**config.mk**
```make
export PLATFORM = asap7
export DESIGN_NAME = pc_fetch_unit
export DESIGN_NICKNAME = d
export VERILOG_FILES = /design/src/rtl/pc_fetch_unit.sv
export SDC_FILE = /design/constraint.sdc
export NUM_CORES = 1
export LEC_CHECK = 0
export ABC_AREA = 1
export BUFFER_PORTS_ARGS = -buffer_cell BUFx2_ASAP7_75t_R
export CAP_MARGIN = 10
export CELL_PAD_IN_SITES_DETAIL_PLACEMENT = 1
export CELL_PAD_IN_SITES_GLOBAL_PLACEMENT = 2
export CORE_ASPECT_RATIO = 0.7
export CORE_MARGIN = 1.5
export CORE_UTILIZATION = 34
export CORNER = TC
export DETAILED_ROUTE_END_ITERATION = 12
export PLACE_DENSITY = 0.84
export SLEW_MARGIN = 15
export SYNTH_ARGS = -nofsm -noshare
export SYNTH_HDL_FRONTEND = slang
export SYNTH_SLANG_ARGS = --single-unit
```
**constraint.sdc**
```tcl
# times in ps, capacitances in fF
create_clock -name clk -period 320 [get_ports clk]
set_input_delay 64 -clock clk [delete_from_list [all_inputs] [get_ports clk]]
set_output_delay 64 -clock clk [all_outputs]
set_load 5 [all_outputs]
```
**src/rtl/pc_fetch_unit.sv**
```systemverilog
// pc_fetch_unit: program counter and IF/ID pipeline register for a 16-bit core.
// Fetches one instruction word per cycle, resolves conditional PC-relative (B)
// and register-indirect (BR) branches from the IF/ID stage with a one-bubble
// penalty, holds on a hazard stall and stops in HALTED on HLT until reset.
// Optional feature macro: BRANCH_COUNT_EN builds a saturating taken-branch
// counter on branch_cnt; when undefined branch_cnt is tied to 0x0000.
//
// Handshake note: there is no valid/ready pair here. id_valid qualifies the
// IF/ID contents; stall is an unconditional hold that freezes PC and IF/ID and
// suppresses every decision (branch, hlt) for that cycle.
module pc_fetch_unit (
    input  logic        clk,
    input  logic        rst,
    output logic [15:0] imem_addr,
    input  logic [15:0] imem_rdata,
    output logic [15:0] id_instr,
    output logic [15:0] id_pc_plus2,
    output logic        id_valid,
    input  logic        branch,
    input  logic        branch_reg,
    input  logic        hlt,
    input  logic [2:0]  flags,
    input  logic [15:0] reg_target,
    input  logic        stall,
    output logic        taken,
    output logic        halted,
    output logic [15:0] branch_cnt
);

    typedef enum logic [1:0] {
        ST_RUN    = 2'd0,
        ST_STALL  = 2'd1,
        ST_HALTED = 2'd2
    } state_t;

    state_t      state_q;
    logic [15:0] pc_q;
    logic [15:0] id_instr_q;
    logic [15:0] id_pc_plus2_q;
    logic        id_valid_q;
    logic        halted_q;

    logic [2:0]  cond;
    logic [8:0]  imm9;
    logic        flag_z;
    logic        flag_v;
    logic        flag_n;
    logic        cond_true;
    logic        branch_taken;
    logic [15:0] pc_plus2_d;
    logic [15:0] target_d;

    assign cond   = id_instr_q[11:9];
    assign imm9   = id_instr_q[8:0];
    assign flag_z = flags[2];
    assign flag_v = flags[1];
    assign flag_n = flags[0];

    // Branch condition evaluation from the {Z,V,N} flags
    always_comb begin
        cond_true = 1'b0;
        case (cond)
            3'b000:  cond_true = ~flag_z;
            3'b001:  cond_true = flag_z;
            3'b010:  cond_true = ~flag_z & ~flag_n;
            3'b011:  cond_true = flag_n;
            3'b100:  cond_true = flag_z | (~flag_z & ~flag_n);
            3'b101:  cond_true = flag_n | flag_z;
            3'b110:  cond_true = flag_v;
            default: cond_true = 1'b1;
        endcase
    end

    // hlt wins over a (malformed) simultaneous branch decode
    assign branch_taken = id_valid_q & branch & ~hlt & cond_true & ~stall
                        & (state_q != ST_HALTED);

    // Next sequential PC and branch target; both wrap modulo 2^16
    always_comb begin
        pc_plus2_d = pc_q + 16'd2;
        if (branch_reg) begin
            target_d = reg_target;
        end else begin
            target_d = id_pc_plus2_q + {{6{imm9[8]}}, imm9, 1'b0};
        end
    end

    // Fetch FSM: PC, IF/ID register, run/stall/halt state
    always_ff @(posedge clk) begin
        if (rst) begin
            state_q       <= ST_RUN;
            pc_q          <= 16'h0000;
            id_instr_q    <= 16'h0000;
            id_pc_plus2_q <= 16'h0000;
            id_valid_q    <= 1'b0;
            halted_q      <= 1'b0;
        end else begin
            case (state_q)
                ST_RUN, ST_STALL: begin
                    if (stall) begin
                        state_q <= ST_STALL;
                    end else if (id_valid_q && hlt) begin
                        state_q    <= ST_HALTED;
                        halted_q   <= 1'b1;
                        id_valid_q <= 1'b0;
                    end else begin
                        state_q <= ST_RUN;
                        if (branch_taken) begin
                            pc_q       <= target_d;
                            id_valid_q <= 1'b0;
                        end else begin
                            pc_q          <= pc_plus2_d;
                            id_instr_q    <= imem_rdata;
                            id_pc_plus2_q <= pc_plus2_d;
                            id_valid_q    <= 1'b1;
                        end
                    end
                end
                ST_HALTED: begin
                    state_q <= ST_HALTED;
                end
                default: begin
                    state_q <= ST_RUN;
                end
            endcase
        end
    end

`ifdef BRANCH_COUNT_EN
    logic [15:0] branch_cnt_q;

    // Saturating count of taken branches
    always_ff @(posedge clk) begin
        if (rst) begin
            branch_cnt_q <= 16'h0000;
        end else if (branch_taken && (branch_cnt_q != 16'hFFFF)) begin
            branch_cnt_q <= branch_cnt_q + 16'd1;
        end
    end

    assign branch_cnt = branch_cnt_q;
`else
    assign branch_cnt = 16'h0000;
`endif

    assign imem_addr   = pc_q;
    assign id_instr    = id_instr_q;
    assign id_pc_plus2 = id_pc_plus2_q;
    assign id_valid    = id_valid_q;
    assign taken       = branch_taken;
    assign halted      = halted_q;

endmodule

```
Yosys cells after proc, flatten, opt, wreduce, memory -nomap -nowiden
Index checks and enable logic that the tools add are counted.
{ "totals": {"ff_bits": 52, "in_bits": 41, "out_inout_bits": 67, "word_cells": 47} }
{ "classes": {"add_sub_neg": 2, "n_eq_ne": 9, "mux": 8, "n_bitwise": 14, "reduce_logical": 8} }
{ "ops": {"columns": ["op", "count"], "rows": [
  ["$mux W16", 2],
  ["$add A16 B16 Y16", 1],
  ["$add A16 B2 Y16 const B", 1],
  ["$eq A3 B3 Y1 const B", 3],
  ["$pmux W1 S7", 1],
  ["$and A1 B1 Y1", 6],
  ["$eq A3 B2 Y1 const B", 2],
  ["$not A1 Y1", 6],
  ["$reduce_and A3 Y1", 2],
  ["$mux W2", 2],
  ["$pmux W2 S2", 1],
  ["$reduce_and A4 Y1", 1],
  ["$eq A3 B1 Y1 const B", 1],
  ["$logic_not A3 Y1", 1],
  ["$eq A2 B1 Y1 const B", 1],
  ["$eq A2 B2 Y1 const B", 1],
  ["$logic_not A2 Y1", 1],
  ["$mux W1", 2],
  ["$ne A2 B2 Y1 const B", 1],
  ["$or A1 B1 Y1", 2],
  ["$reduce_and A2 Y1", 1],
  ["$reduce_or A2 Y1", 1],
  ["$logic_and A1 B1 Y1", 1]
]} }

Longest topological paths before layout
Gate-level depths: netlist of run 1.
{ "logic_depth": {"depth_word": 9, "depth_mapped": 11, "depth_no_buf": 11} }

Least setup slack after synthesis of run 1
No wires, ideal clock.
{ "synth_timing": {"path_kind": "register -> register", "startpoint": "register id_pc_plus2_q[2] (netlist: id_pc_plus2[2])", "endpoint": "register pc_q[7] (netlist: imem_addr[7])", "setup_time_ps": 21.5, "arrival_time_ps": 293.3, "t_required_ps": 298.5, "path_slack_ps": 5.2, "stages_incl_launch_ff": 11, "path_buffers": 0, "synth_period_minus_slack_ps": 314.8, "path_cell_list": "DFFHQNx1 -> INVx1 -> FAx1 -> INVx1 -> NAND2x1 -> AOI21x1 -> AOI21x1 -> XNOR2x2 -> NOR2x1 -> OR3x1 -> AOI21x1"} }
{ "synth_via": {"elab_chain_len": 3} }
{ "synth_rtl": {"columns": ["item", "line_no", "source"], "rows": [
  ["start, declared", "39", "logic [15:0] id_pc_plus2_q;"],
  ["start signal, assigned", "114", "id_pc_plus2_q <= pc_plus2_d;"],
  ["$add A16 B16 Y16", "84", "target_d = id_pc_plus2_q + {{6{imm9[8]}}, imm9, 1'b0};"],
  ["$mux W16", "81", "if (branch_reg) begin"],
  ["$mux W16", "108", "if (branch_taken) begin"],
  ["end signal, assigned", "109", "pc_q <= target_d;"],
  ["end signal, assigned", "112", "pc_q <= pc_plus2_d;"],
  ["end, declared", "37", "logic [15:0] pc_q;"]
]} }
No other way between the ends.
A chain may end at the register's enable or synchronous reset.

Worst setup path after layout of run 1
{ "layout_timing": {"startpoint": "register id_instr_q[11] (netlist: id_instr[11])", "endpoint": "output taken"} }
{ "layout_via": {"elab_chain_len": 5, "elab_cells_between_ends": 11, "classes_between": "6 x eq/ne; 1 x mux; 3 x bitwise; 1 x reduce/logical"} }
{ "layout_rtl": {"columns": ["item", "line_no", "source"], "rows": [
  ["start, declared", "38", "logic [15:0] id_instr_q;"],
  ["start signal, assigned", "113", "id_instr_q <= imem_rdata;"],
  ["$eq A3 B3 Y1 (tied with other cells)", "62", "case (cond)"],
  ["$pmux W1 S7 (*)", "62", null],
  ["$and A1 B1 Y1 (*) (2 in a row)", "75", "assign branch_taken = id_valid_q & branch & ~hlt & cond_true & ~stall"],
  ["$and A1 B1 Y1 (*)", "76", "& (state_q != ST_HALTED);"],
  ["end, declared", "25", "output logic taken,"]
]} }
Every way passes the cells marked *; elsewhere a longest branch is shown, timed or not.

==> metrics, run 1 <==
Syn Inst Count=494; crit start category=flop; DP Area=65.11 um^2; most common cell in the netlist=INVx1; Fin. Hold Viols=0; Post-route DRC=0; via count=4,449; FP Rows=39; CTS tree=done; Ys Warns=1; area share of the largest cell type after synthesis=26.74%; Syn Area/Cell=0.1148 um^2; leakage=62.33 nW; FF+latch count, synth=52; FFs w/ async S/R, synth=0%; crit path DAT=257 ps; minimum clock period=320.8 ps; status=finished with violations; CTS max path bufs=2; Num Clock Sinks=52; die width=18.44 um; number of diodes=0; CTS Root Cell=BUFx4; synth unique cells=31; clock skew=4.593 ps; worst vdd ir=2041 uV; failing checks=negative setup slack; Detail Route Antenna Nets=0; Final Total Pwr=0.0004756 W; Initial Utilization=35.00%; critical path class=flop to output pin; Vias/cell=6.562; CP Cell Sequence=INVx3 > NAND2x2 > OA22x2 > AOI21x1 > INVx2 > NAND2x2 > INVx3 > BUFx6f; cell area after synthesis=56.72 um^2; gr usage total=7.036%; Layout Nets=641; First DRT Iteration DRCs=21; crit-path leading delay family=flip-flops; total negative setup slack=-0.8281 ps; Tcrit/Tclk final=100.3%; Hold Path Class=input pin to flop; GR Overflow Total=0; Final WS setup=-0.8281 ps; num ports=108; ys flop type=DFFHQNx1; Worst-Margin Slew=109.4 ps; Core Area=162.1 um^2; Layout area overhead=18.77%; Die Span Y=13.81 um; first-pass GRT wire length=2.284 mm; fmax=3117 MHz; CTS buffer count=5; worst-skew pair later-pin latency=62 ps; register area share after synthesis=26.74%; clock slew at reported path FFs=32 ps; Critical Path Max Stage Delay=65 ps; worst path bufs/invs=4; fin area=67.36 um^2; largest net degree at the start of global routing=29; critical path fanouts, max=5; Pwr per Cell Area=7060 nW/um^2; DIE AREA=254.5 um^2; IO buf count=91; MaxCap Viol Count=0; DR WL/cell=2.174 um; fin. max-slew vios=0; Slowest-stage cell, CP=DFFHQNx1; H-tree Lvls=2; unrepaired setup endpoints after global routing=true; share of layout cells above drive strength 1=41.17%; post-synth top area cell=DFFHQNx1; setup violators final=1; worst path required time=256 ps; synth top area cells=DFFHQNx1, AOI21x1, OA21x2; global placement routability congestion=0.5581; relative slew slack=65.81%; final wirelength=1.474 mm; Synth top cells by count=INVx1, AOI21x1, OA21x2; drt pass-1 iters=4; HPWL after detailed placement=1.213 mm; vias in the first global route=4,268; # hold bufs at CTS=0; Setup crit end kind=output pin
-- what timing repair did --
item / in CTS / in global routing
setup buffers: 5 / 4
endpoints found under the setup margin: 1 / 21
pin swaps: 1 / 12
hold endpoints to repair: 0 / 0
gates resized for setup: 5 / 4
-- layout make-up --
cell class                 instances  area [um^2]
inverter                          80        3.630
clock buffer                       7       0.7873
fill                            1120        94.70
tie                               16       0.6998
tap                               78        2.274
clock inverter                     1       0.3208
timing repair buffer             116        9.040
sequential                        52        15.16
multi-input combinational        328        35.44
-- sequential cells by signal (all words and copies together) (netlist names) --
signal       cells
state_q          2
id_instr        16
halted           1
id_valid         1
id_pc_plus2     16
imem_addr       16
-- cells by family after synthesis --
kind of cell	count (synthesis)	share of synthesized area, %
other	1	0.07712
xor gates and xnor gates	26	7.352
adders and majority gates	5	1.285
buffers and inverters	113	11.11
DFF	52	26.74
and+or+nand+nor	139	23.08
AOI/OAI and AO/OA	158	30.36
-- worst paths after layout --
kind | start | to | slack [ps] | cells after the start
max | id_instr[11] | taken | -0.8 | 8
min | stall | state_q[0] | 19 | 2
max reg2reg | imem_addr[2] | id_pc_plus2[13] | 9 | 10
min reg2reg | state_q[1] | state_q[0] | 62 | 1
-- routing by layer --
| metal | part of all wire (%) | wire, um | vias up | GRT usage (%) |
|---|---|---|---|---|
| M1 | - | - | 1742 | - |
| M2 | 45 | 657 | 2416 | 17.19 |
| M3 | 42 | 619 | 218 | 12.47 |
| M4 | 8.8 | 129 | 73 | 2.578 |
| M5 | 4.5 | 67 | 0 | 2.363 |
| M6 | 0 | 0 | 0 | 0 |
| M7 | 0 | 0 | - | 0 |
-- placed cells by master (no fill, tap or decap), drive strengths merged --
cell type	count
BUF	123
INV	80
AOI21	54
NOR2	54
OA21	53
DFFHQN	52
NAND2	48
OAI21	26
XOR2	21
AO21	20
AND2	18
TIELO	16
AND3	6
XNOR2	5
NOR3	4
MAJ	4
AOI22	3
OR3	3
OR2	3
OA22	2
NAND3	2
OR4	1
FA	1
CKINVDC	1
-- report_power, final --
group / internal (W) / total [W] / switching, W
clock network: 0.0000471 / 0.000115 / 0.0000682
logic: 0.0000607 / 0.000150 / 0.0000891
registers: 0.000203 / 0.000210 / 0.00000779
-- stage by stage --
step                worst slack (ps)  cells  hold WS (ps)  utilization [%]
finish                       -0.8281    678         18.81            41.57
global route                  -12.50    678         15.12            41.57
global placement               13.40    661         62.19            40.18
CTS                           -1.853    674         16.74            41.22
detailed placement             11.28    661         63.11            40.18
floorplan                      5.208    509         60.95                -
No activity file was read; power rests on OpenSTA's default activity.
==> run 2, diff against run 1 <==
BUFFER_PORTS_ARGS = default   (was -buffer_cell BUFx2_ASAP7_75t_R)
CORE_UTILIZATION = 39   (was 34)
DONT_BUFFER_PORTS = 1   (was default)
PLACE_DENSITY = 0.83   (was 0.84)
SLEW_MARGIN = default   (was 15)
==> run 2 against run 1 <==
The flow still finishes with violations (negative setup slack). Clock power about the same. Register-to-register slack worse by 8 ps. Power decreased by 1.7%. Largest power group unchanged.
==> metrics, run 2 (synthesis gave the netlist of run 1 again) <==
gr usage total=7.880% (+0.84 points); hold endpoint=imem_addr[1]; critical path class=flop to output pin; M4 routed WL=168 um (+30%); Vias/cell=6.830 (+4.1%); Num Clock Sinks=52 (unchanged); Fin. Hold Viols=0 (unchanged); H-tree Lvls=2 (unchanged); minimum clock period=321.8 ps (+0.9661 ps); CTS max path bufs=2 (unchanged); r2r setup slk=1 ps (-8 ps); global placement routability congestion=0.5698 (+2.1%); drt pass-1 iters=3 (-1); Setup crit end kind=output pin; Tcrit/Tclk final=100.6% (+0.30 points); Detail Route Antenna Nets=0 (unchanged); MaxCap Viol Count=0 (unchanged); Hold Path Class=input pin to flop; Worst-Margin Slew=133.5 ps (+24.04 ps); Die Span Y=13.09 um (-5.2%); Initial Utilization=40.62% (+5.6 points); clock slew at reported path FFs=33 ps (+2 ps); most frequent cells in the layout=INVx1, AOI21x1, OA21x2; Layout Nets=574 (-10%); CTS buffer count=5 (unchanged); vias in the first global route=4,035 (-5.5%); First DRT Iteration DRCs=66 (+210%); hold slack=4.503 ps (-14.30 ps); GR Overflow Total=0 (unchanged); final wirelength=1.481 mm (+0.47%); die width=17.41 um (-5.6%); CTS tree=done; relative slew slack=58.29% (-7.5 points); critical path fanouts, max=2 (-3); num ports=108 (unchanged); number of diodes=0 (unchanged); IO buf count=0 (-100%); Pwr per Cell Area=7462 nW/um^2 (+5.7%); via count=4,132 (-7.1%); DR WL/cell=2.448 um (+13%); failing checks=negative setup slack; leading cell type in the layout, fill and taps excluded=INVx1; Post-route DRC=0 (unchanged); source of the worst hold timing path=rst; share of layout cells above drive strength 1=33.40% (-7.8 points); Final WS setup=-1.794 ps (-0.9661 ps); crit start category=flop; fin. max-slew vios=0 (unchanged); worst-case reg-to-reg path depth=10 (unchanged); worst reg2reg startpoint=id_valid; Final Util=44.88% (+3.3 points); unrepaired setup endpoints after global routing=true; CTS Root Cell=BUFx4; crit path DAT=258 ps (about the same); status=finished with violations; first-pass GRT wire length=2.225 mm (-2.6%); setup violators final=1 (unchanged); WL M2=632 um (-3.8%); worst path required time=256 ps (about the same); Hold Crit Depth=2 (unchanged); leakage=57.49 nW (-7.8%); wire length on M3=583 um (-5.8%); DIE AREA=227.9 um^2 (-10%); worst-skew pair later-pin latency=62 ps (about the same); largest net degree at the start of global routing=29 (unchanged); worst vdd ir=2078 uV (+1.8%); HPWL after detailed placement=1.192 mm (-1.8%); reg2reg end=id_instr[8]; fmax=3108 MHz (-0.30%); clock skew=5.314 ps (+0.7214 ps); FP Rows=36 (-7.7%); Core Area=139.6 um^2 (-14%); Layout area overhead=10.49%
run 2: how the worst max path moves through the flow:
stage                    from               to  depth (start not counted)
2_1_floorplan  id_pc_plus2[2]     imem_addr[7]                         10
3_5_place_dp     imem_addr[2]  id_pc_plus2[12]                         10
5_1_grt              id_valid            taken                          7
6_report             id_valid            taken                          7
4_1_cts              id_valid            taken                          7
3_3_place_gp         id_valid     imem_addr[6]                         10
run 2: layout make-up:
type                       count  area (um^2)
tap                           72        2.100
multi-input combinational    328        35.33
inverter                      80        3.630
tie                           16       0.6998
sequential                    52        15.16
clock inverter                 1       0.3208
clock buffer                   7       0.7873
timing repair buffer          49        4.636
fill                         941        76.95
run 2: through the flow:
stage	total power (W)	worst slack (ps)	area, um^2	setup TNS (ps)	instances
finish	0.0004676	-1.794	62.66	-1.794	605
floorplan	0.0003377	5.208	57.37	0	509
global placement	0.0003488	14.92	59.56	0	579
detailed placement	0.0003493	14.34	59.56	0	579
CTS	0.0004655	-2.171	61.28	-4.902	594
global route	0.0004832	-12.48	62.66	-121.4	605
run 2: timing repair:
item                                    CTS  global route
resized for setup                         2            12
pin swaps                                 1            10
setup buffers                             4            10
gates cloned                              0             1
hold buffers                              4             0
endpoints found under the hold margin    23             0
endpoints found under the setup margin    1            20
run 2: worst max-delay path, cell delays in order (launching register included):
cell	delay, ps
DFFHQNx1	65
INVx3	13
NAND2x1	9
OR4x1	43
AOI21x1	21
NAND2x2	13
INVx2	10
BUFx6f	20
run 2: power by group:
group	leakage (nW)	internal [W]	switching, W
Combinational	44.8	0.0000546	0.0000853
Clock	1.11	0.0000471	0.0000703
Sequential	11.6	0.000203	0.00000761
run 2: routing by layer:
layer / vias up / part of all wire [%] / global-route usage, %
M6: 0 / 0 / 0
M2: 2217 / 43 / 18.63
M5: 0 / 6.5 / 3.296
M4: 73 / 11 / 3.692
M3: 234 / 39 / 13.29
M7: - / 0 / 0
M1: 1608 / - / -
==> run 3, diff against run 2 <==
ABC_AREA = default   (was 1)
CELL_PAD_IN_SITES_DETAIL_PLACEMENT = default   (was 1)
CELL_PAD_IN_SITES_GLOBAL_PLACEMENT = default   (was 2)
CORE_UTILIZATION = 50   (was 39)
PLACE_DENSITY = 0.69   (was 0.83)
==> run 3 against run 2 <==
The run still ends with negative setup slack unresolved. Power is 1.1% higher. Core utilization up 12 points. Non-clock buffer count increased by 6. Clock skew up 0.17 ps. Clock power about the same. Sequential power is essentially flat. Register-to-register slack got worse by 6 ps. Flip-flop and latch count stayed put. Cell count shrank 4.8%. Critical endpoint unchanged. Highest routed layer unchanged.
==> metrics, run 3 <==
most common cell in the netlist=INVx1; MaxCap Viol Count=0 (unchanged); share of layout cells above drive strength 1=43.36% (+10 points); worst path required time=256 ps (about the same); internal power=0.0003110 W (+2.2%); Post-route DRC=0 (unchanged); area share of the largest cell type after synthesis=27.27% (+0.53 points); setup violators final=3 (+2); Synth top cells by count=INVx1, DFFHQNx1, BUFx2; relative slew slack=68.00% (+9.7 points); critical path fanouts, max=5 (+3); DR WL/cell=2.345 um (-4.2%); Die Span Y=11.82 um (-9.7%); synth top area cells=DFFHQNx1, OA211x2, NAND2x1; most frequent cells in the layout=INVx1, DFFHQNx1, BUFx3; minimum clock period=325.6 ps (+3.850 ps); cell area after synthesis=55.61 um^2 (-2.0%); dpl ws=-13.75 ps (-28.09 ps); FILL cells=600 (-36%); Setup crit end kind=output pin; Num Clock Sinks=52 (unchanged); GR Overflow Total=0 (unchanged); drt pass-1 iters=4 (+1); Tcrit/Tclk final=101.8% (+1.2 points); clock skew=5.487 ps (+0.1729 ps); die width=15.60 um (-10%); worst path bufs/invs=2 (-1); critical path class=flop to output pin; Final WS setup=-5.644 ps (-3.850 ps); Ys Warns=1 (unchanged); via count=4,330 (+4.8%); final wirelength=1.351 mm (-8.8%); sequential share of power=45.1% (about the same); Syn Area/Cell=0.1161 um^2 (+1.1%); Initial Utilization=51.15% (+11 points); IO buf count=0 (unchanged); ys flop type=DFFHQNx1; synth unique cells=37 (+19%); status=finished with violations; Comb pwr share=30.0% (about the same); Layout area overhead=10.41% (about the same); FF+latch count, synth=52 (unchanged); H-tree Lvls=2 (unchanged); vias in the first global route=3,962 (-1.8%); leakage=59.78 nW (+4.0%); fmax=3071 MHz (-1.2%); switching power=0.0001616 W (-0.94%); CTS buffer count=5 (unchanged); first-pass GRT wire length=2.031 mm (-8.7%); fin. max-slew vios=0 (unchanged); DIE AREA=184.5 um^2 (-19%); FFs w/ async S/R, synth=0% (unchanged); crit-path leading delay family=simple AND/OR/NAND/NOR gates; CTS tree=done; worst vdd ir=2934 uV (+41%); crit path DAT=262 ps (+4 ps); r2r setup slk=-4 ps (-6 ps); First DRT Iteration DRCs=76 (+15%); CTS Root Cell=BUFx4; Sw Share=34.19% (-0.70 points); clock share of power=24.9% (-0.2 points); Detail Route Antenna Nets=0 (unchanged); unrepaired setup endpoints after global routing=true; Pwr per Cell Area=7699 nW/um^2 (+3.2%); register area share after synthesis=27.27% (+0.53 points); CP Cell Sequence=INVx3 > AND2x2 > OR3x1 > AO31x2 > AND2x4 > BUFx6f; Core Area=108.7 um^2 (-22%); failing checks=negative setup slack; largest net degree at the start of global routing=45 (+55%); post-synth top area cell=DFFHQNx1; crit start category=flop; number of diodes=0 (unchanged); Critical Path Max Stage Delay=66 ps (about the same); Fin. Hold Viols=0 (unchanged); hold slack=14.98 ps (+10.48 ps); Slowest-stage cell, CP=DFFHQNx1; worst-skew pair later-pin latency=63 ps (about the same); global placement routability congestion=0.5725 (+0.47%); Worst-Margin Slew=102.4 ps (-31.07 ps); clock slew at reported path FFs=33 ps (about the same); num ports=108 (unchanged); FP Rows=32 (-11%); HPWL after detailed placement=1.037 mm (-13%); leading cell type in the layout, fill and taps excluded=INVx1; Hold Path Class=input pin to flop; Vias/cell=7.517 (+10%); gr usage total=8.557% (+0.68 points); Layout Nets=553 (-3.7%); CTS max path bufs=2 (unchanged); Syn Inst Count=479 (-3.0%)
[run 3: routing by layer]
layer	global-route usage, %	wire length, um	vias up	share of wire, %
M1	-	-	1649	-
M2	18.69	497	2299	37
M3	16.28	597	308	44
M4	4.572	188	74	14
M5	2.357	68	0	5.0
M6	0	0	0	0
M7	0	0	-	0
[run 3: cell type report]
| cell class | count | area (um^2) | area share, % |
|---|---|---|---|
| multi-input cells | 321 | 34.64 | 56.42 |
| flip-flops and latches | 52 | 15.16 | 24.70 |
| repair buffers | 55 | 5.190 | 8.454 |
| inverters | 60 | 2.697 | 4.393 |
| well taps | 64 | 1.866 | 3.040 |
| clock buffers | 6 | 0.7144 | 1.164 |
| tie cells | 16 | 0.6998 | 1.140 |
| clock inverters | 2 | 0.4228 | 0.6887 |
[run 3: what timing repair did]
item                       4_1_cts  5_1_grt
hold endpoints to repair         8        0
pin swaps                        8        7
setup buffers                    9        0
gates resized for setup          3        8
hold buffers                     2        0
cloned                           0        1
setup endpoints to repair        7       16
[run 3: worst register-to-register path, stage delays in order, from the launching register on]
cell and delay [ps]:
DFFHQNx1 61, NOR2x1 21, FAx1 25, MAJx2 35
AO21x1 22, AO32x2 44, OA211x2 36, XNOR2x2 26
OA211x2 31, AO21x1 22
[run 3: path summary, 6_finish.rpt]
| check | start | endpoint | cells past startpoint |
|---|---|---|---|
| setup reg to reg | id_pc_plus2[1] | imem_addr[13] | 9 |
| setup / recovery | id_instr[11] | taken | 6 |
| hold / removal | stall | state_q[0] | 2 |
| hold reg to reg | halted | halted | 1 |
[run 3: cells by family after synthesis]
kind of cell	synth area share [%]
adders and majority gates	1.783
buffers and inverters	10.64
DFF	27.27
AOI/OAI and AO/OA	26.82
and+or+nand+nor	25.62
xor gates and xnor gates	7.787
other	0.07866
[run 3: power groups by stage]
stage          Sequential (W)  Combinational [W]  Clock, W
2_1_floorplan        0.000221           0.000120         0
3_3_place_gp         0.000222           0.000134         0
3_5_place_dp         0.000222           0.000134         0
4_1_cts              0.000213           0.000139  0.000118
5_1_grt              0.000214           0.000147  0.000124
6_report             0.000213           0.000142  0.000118
[run 3: stage by stage]
step	utilization [%]	power, W	std cells	setup TNS (ps)	instance area (um^2)
5_1_grt	56.48	0.0004853	576	-82.04	61.40
3_3_place_gp	54.13	0.0003553	556	-10.81	58.84
3_5_place_dp	54.13	0.0003558	556	-28.31	58.84
4_1_cts	56.14	0.0004703	575	-13.42	61.03
2_1_floorplan	-	0.0003406	494	-103.3	56.34
6_report	56.48	0.0004727	576	-10.41	61.40
